## src/rtl/match_req_dispatch.sv

```systemverilog
// Issue side of the per-job-PE match protocol: accepts one request group of
// L lazy-match slots and spreads the strobed slots over C tagged channels.
module match_req_dispatch #(
  parameter int unsigned JOB_PE_IDX = 0,
  parameter int unsigned L          = 4,
  parameter int unsigned C          = 2,
  parameter int unsigned TAG_BITS   = 2,
  parameter int unsigned AW         = 16
) (
  input  logic                  clk,
  input  logic                  rst_n,
  input  logic                  job_req_valid,
  output logic                  job_req_ready,
  input  logic [L-1:0]          job_req_strb,
  input  logic [L*AW-1:0]       job_req_addr,
  output logic                  req_group_fire,
  output logic [L-1:0]          req_group_strb,
  output logic [C-1:0]          req_valid,
  input  logic [C-1:0]          req_ready,
  output logic [C*TAG_BITS-1:0] req_tag,
  output logic [C*AW-1:0]       req_addr,
  input  logic                  resp_group_fire
);

  typedef enum logic [1:0] {
    IDLE  = 2'd0,
    ISSUE = 2'd1,
    WAIT  = 2'd2
  } state_t;

  state_t              state, state_n;
  logic [L*AW-1:0]     addr_reg, addr_n;
  logic [L-1:0]        pend, pend_n, pool;
  logic [C-1:0]        ch_vld, vld_n;
  logic [TAG_BITS-1:0] ch_tag [C];
  logic [TAG_BITS-1:0] tag_n  [C];
  logic                accept_c;
  logic                found;

  assign job_req_ready  = (state == IDLE);
  assign accept_c       = job_req_valid & job_req_ready;
  assign req_group_fire = accept_c;
  assign req_group_strb = job_req_strb;
  assign req_valid      = ch_vld;

  // Each channel presents its held tag and the captured address of that slot
  always_comb begin
    req_tag  = '0;
    req_addr = '0;
    for (int j = 0; j < int'(C); j++) begin
      req_tag[j*TAG_BITS +: TAG_BITS] = ch_tag[j];
      req_addr[j*AW +: AW]            = addr_reg[int'(ch_tag[j])*AW +: AW];
    end
  end

  // Allocation and next state: free channels take the lowest pending slots
  always_comb begin
    state_n = state;
    addr_n  = addr_reg;
    vld_n   = ch_vld;
    tag_n   = ch_tag;
    pool    = accept_c ? job_req_strb : pend;
    found   = 1'b0;

    if (accept_c) addr_n = job_req_addr;

    for (int j = 0; j < int'(C); j++) begin
      if (!ch_vld[j] || req_ready[j]) begin
        vld_n[j] = 1'b0;
        found    = 1'b0;
        for (int i = 0; i < int'(L); i++) begin
          if (!found && pool[i]) begin
            found    = 1'b1;
            pool[i]  = 1'b0;
            vld_n[j] = 1'b1;
            tag_n[j] = TAG_BITS'(i);
          end
        end
      end
    end
    pend_n = pool;

    case (state)
      IDLE:    if (accept_c) state_n = (pend_n == '0 && vld_n == '0) ? WAIT : ISSUE;
      ISSUE:   if (pend_n == '0 && vld_n == '0) state_n = WAIT;
      WAIT:    if (resp_group_fire) state_n = IDLE;
      default: state_n = IDLE;
    endcase
  end

  always_ff @(posedge clk or negedge rst_n) begin
    if (!rst_n) begin
      state    <= IDLE;
      addr_reg <= '0;
      pend     <= '0;
      ch_vld   <= '0;
      for (int j = 0; j < int'(C); j++) ch_tag[j] <= '0;
    end else begin
      state    <= state_n;
      addr_reg <= addr_n;
      pend     <= pend_n;
      ch_vld   <= vld_n;
      for (int j = 0; j < int'(C); j++) ch_tag[j] <= tag_n[j];
    end
  end

`ifdef JOB_PE_DEBUG_LOG
  always @(posedge clk) begin
    if (rst_n) begin
      if (accept_c)
        $display("job_pe %0d: group accept strb=%b", JOB_PE_IDX, job_req_strb);
      for (int j = 0; j < int'(C); j++)
        if (req_valid[j] && req_ready[j])
          $display("job_pe %0d: ch%0d tag=%0d addr=%h", JOB_PE_IDX, j,
                   ch_tag[j], req_addr[j*AW +: AW]);
      if (resp_group_fire && state != WAIT)
        $display("job_pe %0d: protocol error, resp_group_fire outside WAIT", JOB_PE_IDX);
    end
  end
`endif

endmodule

```

## config.mk

```make
export PLATFORM = asap7
export DESIGN_NAME = match_req_dispatch
export DESIGN_NICKNAME = d
export VERILOG_FILES = /design/src/rtl/match_req_dispatch.sv
export SDC_FILE = /design/constraint.sdc
export NUM_CORES = 1
export LEC_CHECK = 0
export ABC_AREA = 1
export BUFFER_PORTS_ARGS = -buffer_cell BUFx2_ASAP7_75t_R
export CAP_MARGIN = 20
export CORE_MARGIN = 1
export CORE_UTILIZATION = 50
export CORNER = BC
export CTS_CLUSTER_DIAMETER = 20
export DETAILED_ROUTE_END_ITERATION = 8
export GPL_ROUTABILITY_DRIVEN = 0
export PLACE_DENSITY = 0.74
export REMOVE_ABC_BUFFERS = 1
export SLEW_MARGIN = 20
export SYNTH_ARGS = -nofsm -noshare
export SYNTH_HDL_FRONTEND = slang
export SYNTH_SLANG_ARGS = --single-unit
```

## constraint.sdc

```tcl
# times in ps, capacitances in fF
create_clock -name clk -period 640 [get_ports clk]
set_clock_uncertainty 20 [all_clocks]
set_input_delay 64 -clock clk [delete_from_list [all_inputs] [get_ports clk]]
set_output_delay 64 -clock clk [all_outputs]
set_load 5 [all_outputs]
```

; Word-level counts from Yosys, hierarchy flattened
; Cells that the tools add are included.
[classes]
n_addsub = 0
multipliers = 0
div = 0
n_lt_le_gt_ge = 0
eq_ne = 5
shifts = 2
muxes = 42
n_bitwise = 1
n_reduce_logical = 25
[op_table]
columns = op, count
row1 = 64-bit by 7-bit indexed part select with 16-bit output, 2
row2 = 1-bit two-way mux, 26
row3 = 2-bit two-way mux, 12
row4 = 4-bit two-way mux, 3
row5 = 1-bit zero test, 8
row6 = 4-bit nonzero test, 2
row7 = 1-bit logical AND, 7
row8 = 2-bit one-hot mux with 3 select lines, 1
row9 = 2-bit zero test, 2
row10 = 4-bit zero test, 1
row11 = "2-bit != test, second input constant", 2
row12 = 2-bit AND reduction, 2
row13 = 3-bit AND reduction, 1
row14 = "2-bit by 1-bit equality test with 1-bit output, second input constant", 1
row15 = "2-bit equality test, second input constant", 1
row16 = 1-bit logical OR, 2
row17 = "2-bit by 1-bit != test with 1-bit output, second input constant", 1
row18 = 1-bit bitwise AND, 1
[totals]
reg_bits = 76
latchBits = 0
ramBits = 0
mem_bits_ro = 0
input_bits = 74
output_inout_bits = 44
elab_cells = 81
mem_count = 0

; Logic depth before layout (Yosys ltp)
; Gate-level depths: netlist of the first run.
[depth]
word_depth = 36
ltp_mapped = 9
ltp_nobuf = 9

; Worst setup path after synthesis of the first run
; OpenSTA, ideal clock, no wires.
[synth_timing]
path_type = register to output
from = reg ch_tag, in the netlist req_tag[1]
to = out req_addr[11]
arrival_time_ps = 164.1
required_time_ps = 556.0
slack_ps = 391.9
path_stages_with_launch = 7
n_path_buf = 2
path_cell_list = DFFASRHQNx1 BUFx2 INVx1 BUFx2 AO21x1 AO21x1 NAND2x1
[synth_between]
elab_chain_cells = 1
[synth_lines]
columns = element, line
row1 = from (decl), 35  ; logic [TAG_BITS-1:0] ch_tag [C];
row2 = 64-bit by 7-bit indexed part select with 16-bit output, 52  ; req_addr[j*AW +: AW] = addr_reg[int'(ch_tag[j])*AW +: AW];
row3 = to (decl), 21  ; output logic [C*AW-1:0] req_addr,
; Every way passes these cells.

; Final worst setup path of the first run
[layout_timing]
from = reg ch_tag, in the netlist req_tag[2]
to = out req_addr[20]
; Same word-level chain as after synthesis.

==> impl_metrics.json, run 1 <==
{
  "first_global_vias": 4713,
  "yosys_warnings": 1,
  "period_share_pct": 73.9,
  "critPathLaunchType": "flip-flop",
  "synth_cell_types": 18,
  "post-cts-setup-buffers": 0,
  "cts_inserted_buffers": 9,
  "synth_area_leader_cell": "DFFASRHQNx1",
  "synth-seq-cells": 76,
  "ant_nets": 0,
  "io_pins": 118,
  "worstPathMaxFanout": 34,
  "placed_area_um2": 75.6,
  "htree_levels": 3,
  "synth_most_common_cell": "AO21x1",
  "cts_resized": 0,
  "cp_data_arrival_time_ps": 389,
  "async_flop_share_pct": 100,
  "slew_headroom_pct": 23.3,
  "vdd_drop_max_v": 0.0103,
  "worst_slew_pin_slew_ps": 245,
  "synth.avg_cell_area_um2": 0.134,
  "drive_gt1_share_pct": 22.4,
  "dieArea_um2": 176,
  "cellPowerDensity_nw_per_um2": 17000,
  "crit_top_cell": "AO21x1",
  "syn2layout_area_growth_pct": 21.4,
  "gr-usage-all-layers_pct": 9.68,
  "cts_root_buf": "BUFx4",
  "grt_pass1_wl_um": 2190,
  "setup_viol": 0,
  "crit_path_end_kind": "output port",
  "postLayoutCoreUtil_pct": 62.1,
  "vias": 4822,
  "fp-row-count": 41,
  "critPathKind": "reg2out",
  "drt-vias-per-instance": 6.62,
  "min_path_type": "in2reg",
  "status": "complete, no violations",
  "clk_latency_ps": 47,
  "cts.sinks": 76,
  "cp_slowest_cell": "DFFASRHQNx1",
  "yosysTopAreaCellShare_pct": 45.5,
  "die_y_um": 13.3,
  "tritoncts": "done",
  "cap_viol_max_count": 0,
  "crit_chain": "INVx1, AO21x1, AO21x1, NAND2x1, BUFx2",
  "setup_ws_ps": 167,
  "start_util_pct": 51.1,
  "rsz0062_at_grt": "false",
  "seq_area_frac_synth_pct": 45.5,
  "slowest_delay_ps": 120,
  "wl_per_cell_um": 1.90,
  "core-area_um2": 124,
  "nNetsFinal": 718,
  "synthFlopType": "DFFASRHQNx1",
  "n_antenna_cell": 0,
  "final.min_clock_period_ps": 473,
  "drtPass1Iterations": 2,
  "cp_data_required_time_ps": 556,
  "timing.final.hold_violations": 0,
  "hpwl_um": 963,
  "cts_hold_buffers": 0,
  "hold_slack_ps": 8.20,
  "finish.instance_area_um2": 76.9,
  "slew_viol_final": 0,
  "clk_pin_slew_ps": 17,
  "overflow": 0,
  "place_ws_ps": 229,
  "power.leakage_nw": 33.9,
  "cts_buffer_depth": 2,
  "syn_area_um2": 63.3,
  "maxClockFrequency_mhz": 2120,
  "drc": 0,
  "setup_tns_ps": 0,
  "ys_top_cells_by_area": "DFFASRHQNx1, AO21x1, NOR2x1",
  "syn_inst": 474,
  "drt_wl_total_um": 1380,
  "port_buffers": 117,
  "drtIter0Drc": 77,
  "yosys-top-cells-count": "AO21x1, DFFASRHQNx1, NOR2x1",
  "grt_max_degree": 77,
  "largest_reg_flops": 64,
  "die_x_um": 13.3
}
## where the power goes
part           leakage [nW]  total (mW)  internal [mW]  switching, mW
Clock                 0.859      0.0984         0.0416         0.0568
Sequential             8.69       0.418          0.297          0.121
Combinational          24.3       0.793          0.363          0.430
## cells in the final DEF (no fill, tap or decap)
master       netlist  layout
OR2x2              1       1
NAND3x1            2       2
NOR2x1            71      71
OAI21x1           13      13
AO21x1           193     193
AND2x2             4       4
AND3x1             1       1
DFFASRHQNx1       76      76
INVx2              2       2
BUFx16f            0       2
OR3x1              1       1
BUFx4              0       9
NAND2x1           43      43
BUFx2             37     122
AOI211x1           1       1
BUFx6f             0       1
NAND2x2            3       3
INVx1             17      17
NOR2x2             1       1
AOI21x1            7       7
TIEHIx1            1      76
## final timing paths
path / startpoint / to / slack (ps) / cells past startpoint
max in group asynchronous: rst_n / addr_reg[32] / 536 / 3
worst max register to register: state[1] / req_tag[3] / 313 / 9
worst min register to register: state[1] / state[0] / 35 / 2
min in group asynchronous: rst_n / addr_reg[41] / 12 / 2
worst max-delay path: req_tag[2] / req_addr[20] / 167 / 5
worst min-delay path: job_req_addr[36] / addr_reg[36] / 8 / 2
## metrics by stage
step           cells  power [mW]
6_report         728        1.31
5_1_grt          728        1.35
4_1_cts          727        1.31
3_5_place_dp     714        1.21
3_3_place_gp     712        1.20
2_1_floorplan    512        1.05
## cells by family after synthesis
kind of cell,after synthesis,share of synthesized area [%]
AO/OA/AOI/OAI,214,30.6
AND/OR/NAND/NOR,127,18.2
flip-flops,76,45.5
buffers and inverters,56,5.62
other,1,0.0691
## area by class of cell
cell class | count | area, um^2
tie | 76 | 3.32
clock buffer | 13 | 1.21
timing repair buffer | 121 | 9.39
tap | 82 | 2.39
inverter | 19 | 0.860
fill | 725 | 46.9
sequential | 76 | 28.8
multi-input combinational | 341 | 30.9
## metal layers
| layer | routed length, um | vias up | share of wire, % | track usage (%) |
|---|---|---|---|---|
| M6 | 0 | 0 | 0 | 0 |
| M3 | 680 | 340 | 49 | 19.7 |
| M5 | 84 | 0 | 6.1 | 4.62 |
| M4 | 145 | 81 | 10 | 2.92 |
| M1 | - | 1848 | - | - |
| M2 | 474 | 2553 | 34 | 20.5 |
| M7 | 0 | - | 0 | 0 |
## worst max-delay path: cells and delay by family (launching register included)
| family | cells | cell delay [ps] |
|---|---|---|
| AOI/OAI and AO/OA | 2 | 57 |
| buffers and inverters | 2 | 134 |
| DFF | 1 | 120 |
| and+or+nand+nor | 1 | 9 |
Note: power is estimated with default switching activity, not from simulation.
==> run 2, diff against run 1 <==
--- a/config.mk
+++ b/config.mk
@@ -14,7 +14,7 @@
 export CTS_CLUSTER_DIAMETER = 20
 export DETAILED_ROUTE_END_ITERATION = 8
 export GPL_ROUTABILITY_DRIVEN = 0
-export PLACE_DENSITY = 0.74
+export PLACE_DENSITY = 0.77
 export REMOVE_ABC_BUFFERS = 1
 export SLEW_MARGIN = 20
 export SYNTH_ARGS = -nofsm -noshare
==> constraint.sdc (replaced) <==
# times in ps, capacitances in fF
create_clock -name clk -period 400 [get_ports clk]
set_clock_uncertainty 20 [all_clocks]
set_input_delay 40 -clock clk [delete_from_list [all_inputs] [get_ports clk]]
set_output_delay 40 -clock clk [all_outputs]
set_load 5 [all_outputs]
==> run 2 against run 1 <==
Setup slack lost 97 ps. Count of clock-buffer cells in the layout grew 1. Worst hold slack lost 6.6 ps. Largest cell class unchanged.
==> impl_metrics.json, run 2 (synthesis results as in run 1) <==
{
  "port_buffers": 117,
  "slew_headroom_pct": 44.1,
  "drtIter0Drc": 137,
  "pwr-share-comb_pct": 62.3,
  "syn2layout_area_growth_pct": 39.2,
  "post-cts-setup-buffers": 0,
  "hold_slack_ps": 1.65,
  "p_clk_share_pct": 9.9,
  "maxClockFrequency_mhz": 3030,
  "core-area_um2": 124,
  "drt_wl_total_um": 1530,
  "min_path_cells": 4,
  "cellPowerDensity_nw_per_um2": 24800,
  "cts_root_buf": "BUFx4",
  "internal-power_mw": 1.19,
  "layout_commonest_cell": "BUFx2",
  "start_util_pct": 51.1,
  "dp.cells": 720,
  "grt_max_degree": 63,
  "rsz0062_at_grt": "false",
  "timing.rr.end": "addr_reg[14]",
  "setup_tns_ps": 0,
  "cap_viol_max_count": 0,
  "placed_area_um2": 76.2,
  "cp_data_arrival_time_ps": 270,
  "ant_nets": 0,
  "dieArea_um2": 176,
  "power.switching_mw": 0.999,
  "vdd_drop_max_v": 0.0138,
  "timing.final.hold_violations": 0,
  "vias": 5548,
  "finish.instance_area_um2": 88.1,
  "die_x_um": 13.3,
  "fp-row-count": 41,
  "crit_path_end_kind": "output port",
  "critPathKind": "reg2out",
  "period_share_pct": 82.5,
  "power.leakage_nw": 41.0,
  "grt_pass1_wl_um": 2550,
  "gr-usage-all-layers_pct": 11.0,
  "drive_gt1_share_pct": 36.6,
  "rrSetupSlack_ps": 101,
  "io_pins": 118,
  "critPathLaunchType": "flip-flop",
  "p_sw_share_pct": 45.6,
  "cts_inserted_buffers": 9,
  "drtPass1Iterations": 4,
  "instances_no_fill": 872,
  "cp-endpoint": "req_group_fire",
  "slew_viol_final": 0,
  "htree_levels": 3,
  "worstPathMaxFanout": 41,
  "min_path_type": "in2reg",
  "cts_buffer_depth": 2,
  "setup_viol": 0,
  "overflow": 0,
  "power_frac_seq_pct": 27.7,
  "largest_reg_flops": 64,
  "hpwl_um": 978,
  "cp_data_required_time_ps": 340,
  "final_cell_mix": "BUFx2, AO21x1, DFFASRHQNx1, TIEHIx1, NOR2x1",
  "nNetsFinal": 859,
  "wl_per_cell_um": 1.75,
  "final.min_clock_period_ps": 330,
  "r2r_cells": 5,
  "tritoncts": "done",
  "worst_slew_pin_slew_ps": 179,
  "startpoint": "state[1]",
  "die_y_um": 13.3,
  "clk_latency_ps": 47,
  "drt-vias-per-instance": 6.36,
  "status": "complete, no violations",
  "clk_pin_slew_ps": 17,
  "first_global_vias": 5520,
  "n_antenna_cell": 0,
  "drc": 0,
  "rr_startpoint": "state[1]",
  "cts.sinks": 76
}
run 2: layer usage:
layer	up-vias	share of wire (%)	wire length (um)	track usage [%]
M1	2133	-	-	-
M2	2919	32	497	23.7
M3	424	51	775	23.4
M4	72	13	192	3.06
M6	0	0	0	0
M5	0	4.2	65	3.71
M7	-	0	0	0
run 2: critical path, cell delays in order, from the launching register on:
cell	delay, ps
DFFASRHQNx1	57
NAND2x2	20
NOR2x2	46
BUFx6f	43
BUFx2	30
run 2: power groups by stage:
stage	clock, mW	sequential, mW	combinational [mW]
2_1_floorplan	0	0.640	1.04
3_3_place_gp	0	0.609	1.31
3_5_place_dp	0	0.613	1.33
4_1_cts	0.219	0.605	1.36
5_1_grt	0.228	0.614	1.42
6_report	0.218	0.607	1.36
run 2: worst min path at each step:
stage	startpoint	endpoint	slack [ps]
after floorplan	rst_n	addr_reg[0]	3
after global placement	addr_reg[48]	addr_reg[48]	35
after detailed placement	rst_n	addr_reg[33]	32
after CTS	req_ready[0]	req_tag[1]	0.4
after global routing	req_ready[0]	req_tag[1]	0.3
final	req_ready[0]	req_tag[1]	2
run 2: cell type report:
type	count	area (um^2)
Tap cell	82	2.39
Clock buffer	14	1.85
Inverter	19	0.860
Sequential cell	76	28.8
Timing Repair Buffer	262	19.8
Multi-Input combinational cell	341	30.9
Tie cell	76	3.32
Fill cell	624	35.6
Clock inverter	2	0.160
run 2: through the flow:
step | setup WS (ps) | util [%] | total power, mW
after global routing | 63.6 | 71.2 | 2.26
after floorplan | -15.1 | - | 1.68
after global placement | 116 | 60.9 | 1.92
after detailed placement | 110 | 61.6 | 1.94
after CTS | 77.6 | 71.2 | 2.19
final | 69.9 | 71.2 | 2.19
run 2: timing repair:
item                                   in CTS  in global routing
hold buffers                              136                  0
gates resized for setup                     0                  0
endpoints found under the hold margin      87                  0
==> run 3, diff against run 2 <==
==> constraint.sdc (replaced) <==
# times in ps, capacitances in fF
create_clock -name clk -period 300 [get_ports clk]
set_clock_uncertainty 20 [all_clocks]
set_input_delay 30 -clock clk [delete_from_list [all_inputs] [get_ports clk]]
set_output_delay 30 -clock clk [all_outputs]
set_load 5 [all_outputs]
==> run 3 against run 2 <==
The run now ends with negative setup slack unresolved. Cell area is 4.7% higher. Register-to-register slack worse by 68 ps. Worst hold slack better by 2.2 ps. Sequential share of layout area is 1.5 points lower. Setup slack worse by 71 ps. Via count is 5.9% higher. Non-clock buffer count is 69 higher. Final cell count is 7.8% higher. Die area stayed put. Highest routed layer unchanged.
==> impl_metrics.json, run 3 (synthesis results as in run 1) <==
{
  "status": "finished with violations",
  "violations": "negative setup slack",
  "io_pins": 118,
  "clk_latency_ps": 47,
  "cp_data_arrival_time_ps": 251,
  "fp-row-count": 41,
  "clk_pin_slew_ps": 16,
  "timing.final.hold_violations": 0,
  "drive_gt1_share_pct": 41.6,
  "setup_ws_ps": -0.871,
  "first_global_vias": 5496,
  "crit_path_end_kind": "output port",
  "die_y_um": 13.3,
  "vias": 5876,
  "period_share_pct": 100,
  "htree_levels": 3,
  "largest_reg_flops": 64,
  "vdd_drop_max_v": 0.0203,
  "die_x_um": 13.3,
  "post-cts-setup-buffers": 0,
  "min_path_type": "in2reg",
  "wl_m2_um": 525,
  "grt_max_degree": 66,
  "route.m3.wl_um": 825,
  "slew_headroom_pct": 50.0,
  "syn2layout_area_growth_pct": 45.7,
  "gr-usage-all-layers_pct": 11.0,
  "slew_viol_final": 0,
  "tritoncts": "done",
  "worstPathMaxFanout": 65,
  "drt_wl_total_um": 1610,
  "drt-vias-per-instance": 6.25,
  "grt_pass1_wl_um": 2540,
  "ant_nets": 0,
  "overflow": 0,
  "multi_input_area_um2": 30.9,
  "drtIter0Drc": 144,
  "hpwl_um": 977,
  "place_ws_ps": 54.2,
  "cts.sinks": 76,
  "setup_viol": 1,
  "cts_inserted_buffers": 9,
  "drtPass1Iterations": 5,
  "postLayoutCoreUtil_pct": 74.5,
  "dr_wl_m4_um": 194,
  "power.leakage_nw": 43.1,
  "regArea_um2": 28.8,
  "cellPowerDensity_nw_per_um2": 33400,
  "nNetsFinal": 928,
  "layout_commonest_cell": "BUFx2",
  "critPathKind": "reg2out",
  "final_cell_mix": "BUFx2, AO21x1, DFFASRHQNx1, TIEHIx1, NOR2x1",
  "port_buffers": 117,
  "start_util_pct": 51.1,
  "critPathLaunchType": "flip-flop",
  "n_antenna_cell": 0,
  "drc": 0,
  "cp_data_required_time_ps": 250,
  "maxClockFrequency_mhz": 3320,
  "dieArea_um2": 176,
  "worst_slew_pin_slew_ps": 160,
  "wl_per_cell_um": 1.72,
  "core-area_um2": 124,
  "fill_cells": 612,
  "cap_viol_max_count": 0,
  "cts_buffer_depth": 2,
  "cts_root_buf": "BUFx4",
  "final.min_clock_period_ps": 301
}
## run 3: cell types whose count changed in the layout (fill, tap and decap cells not counted)
cell     previous run  this run
BUFx12              1         0
BUFx12f             3         0
BUFx2             253       323
BUFx3               5         9
BUFx6f              1         2
BUFx8               4         2
INVx3               1         0
## run 3: stage by stage
stage	area, um^2	total power [mW]	hold slack, ps	setup TNS, ps	cells
2_1_floorplan	63.9	2.24	-6.90	-2144	512
3_3_place_gp	75.8	2.57	20.7	0	721
3_5_place_dp	75.8	2.59	21.1	0	721
4_1_cts	88.3	3.00	-25.0	0	886
5_1_grt	92.2	3.18	2.27	-0.0869	940
6_report	92.2	3.08	3.85	-0.871	940
## run 3: where the power goes
part | leakage (nW) | switching (mW) | internal [mW] | total (mW)
clock | 1.19 | 0.128 | 0.116 | 0.244
sequential | 8.69 | 0.175 | 0.634 | 0.809
combinational | 33.2 | 1.08 | 0.950 | 2.03
total | 43.1 | 1.38 | 1.70 | 3.08
## run 3: routing by layer
| metal | track usage [%] | share of wire [%] |
|---|---|---|
| M5 | 3.99 | 4.2 |
| M3 | 23.1 | 51 |
| M2 | 24.4 | 33 |
| M4 | 2.63 | 12 |
| M7 | 0 | 0 |
| M6 | 0 | 0 |
## run 3: final timing paths
check,depth (start not counted),startpoint,endpoint,slack [ps]
max,4,state[1],req_group_fire,-0.9
min,5,job_req_strb[3],req_tag[1],4
max reg2reg,6,state[1],addr_reg[47],33
min reg2reg,3,req_valid[1],req_tag[2],34
max in group asynchronous,4,rst_n,addr_reg[41],230
min in group asynchronous,4,rst_n,addr_reg[11],9
## run 3: area by class of cell
cell class,instances,area share [%]
Clock buffer,14,1.61
Tie cell,76,3.60
Sequential cell,76,31.2
Inverter,19,0.933
Multi-Input combinational cell,341,33.5
Timing Repair Buffer,331,26.5
Tap cell,82,2.59
Clock inverter,1,0.0948
## run 3: what timing repair did
| item | in CTS | in global routing |
|---|---|---|
| setup endpoints to repair | 0 | 1 |
| hold buffers | 150 | 54 |
| gates resized for setup | 0 | 1 |
| endpoints found under the hold margin | 89 | 21 |
## run 3: critical path, stage by stage (launching register included)
cell and delay, ps:
DFFASRHQNx1 57, NAND2x2 21, NOR2x2 24, BUFx6f 30, BUFx3 37
